$ cat src/rtl/line_mem.sv
// line_mem: line-read / byte-enable word-write backing memory with clear sweep
// Ports: clk, reset (async, active low); cs, clr; req_valid/req_ready/req_rw/
// req_addr/req_wdata/req_be request channel; rsp_valid/rsp_ready/rsp_data held
// response channel (lowest address in the MSB word); busy = FSM not in IDLE.
module line_mem #(
   parameter int DATA_W         = 32,
   parameter int ADDR_W         = 6,
   parameter int LINE_WORDS     = 4,
   parameter int RD_LAT         = 2,
   parameter int CLEAR_ON_RESET = 1
) (
   input  logic                         clk,
   input  logic                         reset,
   input  logic                         cs,
   input  logic                         clr,
   input  logic                         req_valid,
   output logic                         req_ready,
   input  logic                         req_rw,
   input  logic [ADDR_W-1:0]            req_addr,
   input  logic [DATA_W-1:0]            req_wdata,
   input  logic [DATA_W/8-1:0]          req_be,
   output logic                         rsp_valid,
   input  logic                         rsp_ready,
   output logic [LINE_WORDS*DATA_W-1:0] rsp_data,
   output logic                         busy
);
   localparam int DEPTH = 2**ADDR_W;
   localparam int CW    = (RD_LAT > 1) ? $clog2(RD_LAT) : 1;
   typedef enum logic [2:0] {INIT, IDLE, RD_WAIT, RESP, CLEAR} state_t;
   state_t state, state_nx;
   logic [DATA_W-1:0] mem [DEPTH];
   logic [CW-1:0] cnt;
   logic [ADDR_W-1:0] idx, base;
   logic [LINE_WORDS*DATA_W-1:0] line;
   logic acc, clr_go, rd_done;
   assign req_ready = cs & (state == IDLE) & ~clr;
   assign acc       = req_valid & req_ready;
   assign clr_go    = cs & clr & (state == IDLE);
   assign rd_done   = (state == RD_WAIT) && (cnt == '0);
   assign busy      = (state != IDLE);
   // base is line aligned, so OR-ing the word offset never carries across lines
   for (genvar w = 0; w < LINE_WORDS; w++) begin : g_line
      assign line[(LINE_WORDS-1-w)*DATA_W +: DATA_W] = mem[base | ADDR_W'(w)];
   end
   always_comb begin
      state_nx = (state == INIT)    ? ((CLEAR_ON_RESET != 0) ? CLEAR : IDLE)
               : (state == IDLE)    ? (clr_go ? CLEAR : (acc && !req_rw) ? RD_WAIT : IDLE)
               : (state == RD_WAIT) ? ((cnt == '0) ? RESP : RD_WAIT)
               : (state == RESP)    ? (rsp_ready ? IDLE : RESP)
               : (state == CLEAR)   ? ((idx == '1) ? IDLE : CLEAR)
               : INIT;
   end
   always_ff @(posedge clk or negedge reset) begin
      if (!reset) state <= INIT;
      else        state <= state_nx;
   end
   always_ff @(posedge clk or negedge reset) begin
      if (!reset) begin
         cnt       <= '0;
         idx       <= '0;
         base      <= '0;
         rsp_valid <= 1'b0;
         rsp_data  <= '0;
      end else begin
         if (acc && !req_rw && !clr_go) begin
            base <= req_addr & ~ADDR_W'(LINE_WORDS-1);
            cnt  <= CW'(RD_LAT-1);
         end else if (state == RD_WAIT) begin
            cnt <= cnt - 1'b1;
         end
         // idx wraps to 0 after the last word, ready for the next sweep
         if (state == CLEAR) idx <= idx + 1'b1;
         if (rd_done) begin
            rsp_data  <= line;
            rsp_valid <= 1'b1;
         end else if (state == RESP && rsp_ready) begin
            rsp_valid <= 1'b0;
         end
      end
   end
   // array has no reset; only the sweep zeroes it
   always_ff @(posedge clk) begin
      if (state == CLEAR) mem[idx] <= '0;
      else if (acc && req_rw)
         for (int b = 0; b < DATA_W/8; b++)
            if (req_be[b]) mem[req_addr][8*b +: 8] <= req_wdata[8*b +: 8];
   end
endmodule

$ cat config.mk
export PLATFORM = ihp-sg13g2
export DESIGN_NAME = line_mem
export DESIGN_NICKNAME = d
export VERILOG_FILES = /design/src/rtl/line_mem.sv
export SDC_FILE = /design/constraint.sdc
export NUM_CORES = 2
export LEC_CHECK = 0
export BUFFER_PORTS_ARGS = -buffer_cell sg13g2_buf_2
export CELL_PAD_IN_SITES_DETAIL_PLACEMENT = 1
export CELL_PAD_IN_SITES_GLOBAL_PLACEMENT = 1
export CORE_MARGIN = 20
export CORE_UTILIZATION = 49
export DETAILED_ROUTE_END_ITERATION = 8
export PLACE_DENSITY = 0.82
export RECOVER_POWER = 25
export SETUP_SLACK_MARGIN = 0.3
export SYNTH_ARGS = -nofsm -noshare
export SYNTH_HDL_FRONTEND = slang
export SYNTH_SLANG_ARGS = --single-unit
$ cat constraint.sdc
create_clock -name clk -period 1.5 [get_ports clk]
set_input_delay 0.225 -clock clk [delete_from_list [all_inputs] [get_ports clk]]
set_output_delay 0.225 -clock clk [all_outputs]
set_load 0.005 [all_outputs]
==> load_flow_metrics.sql <==
INSERT INTO impl_metrics (metric_group, metric, value, unit) VALUES
('timing', 'final.period_utilization', '1.30', ''),
('drt', 'via_per_inst', '6.53', ''),
('grt', 'grt_pass1_wl', '635', 'mm'),
('yosys', 'synthesis.yosys.warnings', '1', ''),
('floorplanning', 'chipHeight', '666', 'um'),
('power', 'static-leakage-power', '10600', 'nW'),
('floorplanning', 'design.die.area', '0.444', 'mm^2'),
('floorplanning', 'initial_core_util', '0.493', ''),
('yosys', 'synthDistinctLibCells', '40', ''),
('timing', 'setup_viol_count_final', '2206', ''),
('timing', 'finalHoldViolations', '0', ''),
('status', 'failed_checks', 'fanout limit, setup timing', ''),
('yosys', 'synth_sequential_area_ratio', '0.558', ''),
('power', 'max-vdd-ir-drop', '0.0211', 'V'),
('setup_path', 'critical_path_class', 'reg -> reg', ''),
('drt', 'postRouteWirelength', '453', 'mm'),
('job', 'drv_cap', '0', ''),
('hold_path', 'worstHoldPathType', 'in -> reg', ''),
('floorplanning', 'io_pins', '180', ''),
('drt', 'drc_viols', '0', ''),
('floorplanning', 'fp-row-count', '165', ''),
('finish', 'syn2layout_area_growth', '24.9', '%'),
('setup_path', 'critPathArrivalTime', '2.29', 'ns'),
('grt', 'maximum_number_of_pins_on_one_net_before_global_route_repair', '17', ''),
('finish', 'nNetsFinal', '10100', ''),
('drt', 'antenna_violating_nets_post_route', '0', ''),
('clock_tree', 'cts_tree', 'built', ''),
('grt', 'first_global_vias', '70300', ''),
('clock_tree', 'clkSlewWorstSetupHoldPaths', '0.03', 'ns'),
('drt', 'detail_route.first_pass.iterations', '5', ''),
('grt', 'grt_usage', '0.125', ''),
('clock_tree', 'clk_root_buffer_cell', 'sg13g2_buf_16', ''),
('timing', 'post_route_setup_slack', '-0.449', 'ns'),
('clock_tree', 'clk_latency', '0.47', 'ns'),
('yosys', 'avgSynthCellArea', '28.4', 'um^2'),
('clock_tree', 'count_of_h_tree_levels_built_during_cts', '6', ''),
('status', 'outcome', 'finished, violations left', ''),
('drt', 'wire_per_inst', '45.0', 'um'),
('timing', 'worst_pin_slew', '0.714', 'ns'),
('timing', 'fin_crit', '1.95', 'ns'),
('drt', 'detailedRoute.firstIterationViolations', '3785', ''),
('yosys', 'synthTopCellsByArea', 'sg13g2_dfrbpq_1, sg13g2_mux2_1, sg13g2_mux4_1', ''),
('timing', 'worst_hold_slack', '0.161', 'ns'),
('floorplanning', 'core_footprint', '0.390', 'mm^2'),
('yosys', 'yosysTopAreaCell', 'sg13g2_dfrbpq_1', ''),
('yosys', 'synthesis.area', '0.192', 'mm^2'),
('timing', 'max_clock_freq', '513', 'MHz'),
('timing', 'fanout_violations', '1', ''),
('place', 'post-dp-hpwl', '310', 'mm'),
('place', 'globalplace.congestion', '0.469', ''),
('setup_path', 'worst_setup_path_end_kind', 'register', ''),
('yosys', 'synthDominantCellAreaShare', '0.558', ''),
('floorplanning', 'die_x', '666', 'um'),
('grt', 'gr-total-overflow', '0', ''),
('place', 'place.detailed.instances', '9510', ''),
('yosys', 'number_of_instances_in_the_synthesized_netlist', '6770', ''),
('setup_path', 'crit_path_start_kind', 'register', ''),
('finish', 'fin_cells', '10100', ''),
('power', 'final_total_power', '154', 'mW'),
('timing', 'finalClockSkew', '0.0163', 'ns'),
('clock_tree', 'tritoncts_num_sinks', '2191', ''),
('clock_tree', 'cts-buffers-inserted', '355', ''),
('timing', 'timing.final.max_slew_violations', '0', ''),
('timing', 'rsz0062_at_grt', 'true', ''),
('power', 'power.density_cell_area', '642', 'mW/mm^2'),
('yosys', 'postSynthRegisterBits', '2191', ''),
('place', 'port-buffer-count', '179', ''),
('timing', 'max-slew-margin-rel', '0.715', ''),
('floorplanning', 'floorplan.tapcells', '0', ''),
('clock_tree', 'max-clock-path-buffers', '4', ''),
('yosys', 'ys_dominant_reg_cell', 'sg13g2_dfrbpq_1', ''),
('finish', 'drive_above_1_share', '0.202', ''),
('setup_path', 'critical_path_peak_fanout', '8', ''),
('setup_path', 'critPathRequiredTime', '1.84', 'ns'),
('drt', 'detailroute.via_count', '65800', ''),
('grt', 'antenna_found_initial', '6', ''),
('finish', 'postLayoutCoreUtil', '0.615', '');
## per-layer routing
metal	vias up	wire length, um	global-route usage	part of all wire
Metal4	16	15900	0.00537	0.035
Metal3	1566	181000	0.184	0.40
Metal1	31400	-	-	-
Metal5	-	66	0	0.00015
Metal2	32800	256000	0.323	0.56
## sequential cells by signal, summed over array words and instances, names as in the netlist
signal / count
idx: 6
mem: 2048
state: 3
cnt: 1
rsp_valid: 1
base: 4
rsp_data: 128
## power by group
part,internal (mW),switching [mW],total [mW]
Clock,38.9,19.3,58.2
Combinational,8.90,7.65,16.6
Sequential,79.3,0.0965,79.4
Total,127,27.1,154
## cells in the mapped netlist, drive strengths merged (4+ instances only)
library cell and count:
nor2 126, nor4 29, buf 837, or2 4
mux4 512, o21ai 143, dfrbpq 2191, and2 47
a21o 19, nand2b 28, and3 5, a22oi 119
mux2 2306, nand3 8, nand2 198, xnor2 4
nand3b 7, nor3 7, inv 125, a21oi 34
a221oi 4, nor2b 10
## cells by family after synthesis
| family | Yosys count | synth area share |
|---|---|---|
| flops | 2191 | 0.558 |
| xor+xnor | 6 | 0.000453 |
| simple gates | 473 | 0.0252 |
| other cells | 1 | 0.0000377 |
| buf+inv | 962 | 0.0805 |
| compound gates | 319 | 0.0168 |
| mux | 2818 | 0.319 |
## final timing paths
| path | start | slack [ns] | to | cells past startpoint |
|---|---|---|---|---|
| setup / recovery | state[0] | -0.45 | mem[15][2] | 14 |
| hold / removal | req_wdata[20] | 0.16 | mem[11][20] | 4 |
| setup reg to reg | state[0] | -0.45 | mem[15][2] | 14 |
| hold reg to reg | rsp_data[122] | 0.28 | rsp_data[122] | 2 |
| max in group asynchronous | reset | -0.14 | rsp_data[102] | 6 |
| min in group asynchronous | reset | 1.02 | rsp_data[66] | 3 |
## placed cells by master (no fill, tap or decap), types with 5 or more instances in the layout
cell / count
sg13g2_a21o_1: 9
sg13g2_a21o_2: 10
sg13g2_a21oi_1: 27
sg13g2_a21oi_2: 7
sg13g2_a22oi_1: 119
sg13g2_and2_1: 25
sg13g2_and2_2: 22
sg13g2_buf_1: 366
sg13g2_buf_16: 505
sg13g2_buf_2: 359
sg13g2_buf_4: 146
sg13g2_buf_8: 697
sg13g2_dfrbpq_1: 2187
sg13g2_dlygate4sd3_1: 12
sg13g2_inv_1: 125
sg13g2_mux2_1: 2301
sg13g2_mux2_2: 5
sg13g2_mux4_1: 512
sg13g2_nand2_1: 29
sg13g2_nand2_2: 169
sg13g2_nand2b_1: 27
sg13g2_nand3_1: 8
sg13g2_nand3b_1: 7
sg13g2_nor2_1: 53
sg13g2_nor2_2: 73
sg13g2_nor2b_1: 8
sg13g2_nor3_1: 5
sg13g2_nor4_2: 25
sg13g2_o21ai_1: 143
sg13g2_tiehi: 2048
## repair_timing
action	CTS	global route
gates cloned	0	0
setup buffers	86	56
hold buffers	10	2
endpoints found under the setup margin	2191	2210
pin swaps	70	53
hold endpoints to repair	15	3
resized for setup	158	139
## worst max-delay path: stages (launching register included)
cell and delay (ns):
sg13g2_dfrbpq_2 0.18, sg13g2_nor2b_2 0.09, sg13g2_buf_1 0.08, sg13g2_and4_2 0.12
sg13g2_buf_8 0.10, sg13g2_buf_1 0.08, sg13g2_buf_2 0.09, sg13g2_a221oi_1 0.21
sg13g2_buf_1 0.16, sg13g2_nand2_2 0.09, sg13g2_buf_8 0.11, sg13g2_buf_8 0.08
sg13g2_nor2_2 0.11, sg13g2_buf_8 0.13, sg13g2_mux2_1 0.18
## final cells by class
type | count | area (um^2)
Inverter | 125 | 693
Clock buffer | 401 | 18200
Timing Repair Buffer | 1684 | 29400
Multi-Input combinational cell | 3616 | 69700
Antenna cell | 2 | 10.9
Fill cell | 20500 | 150000
Sequential cell | 2191 | 107000
Tie cell | 2048 | 14900
Clock inverter | 1 | 5.44
## per-stage QoR
| step | instance area [um^2] | setup TNS [ns] | setup slack [ns] |
|---|---|---|---|
| 3_5_place_dp | 218000 | -789.72 | -0.719 |
| 6_report | 240000 | -658.95 | -0.449 |
| 3_3_place_gp | 218000 | -754.87 | -0.740 |
| 2_1_floorplan | 208000 | 0 | 0.0182 |
| 4_1_cts | 239000 | -513.95 | -0.337 |
| 5_1_grt | 240000 | -926.44 | -0.551 |
(Power assumes the default switching activity.)
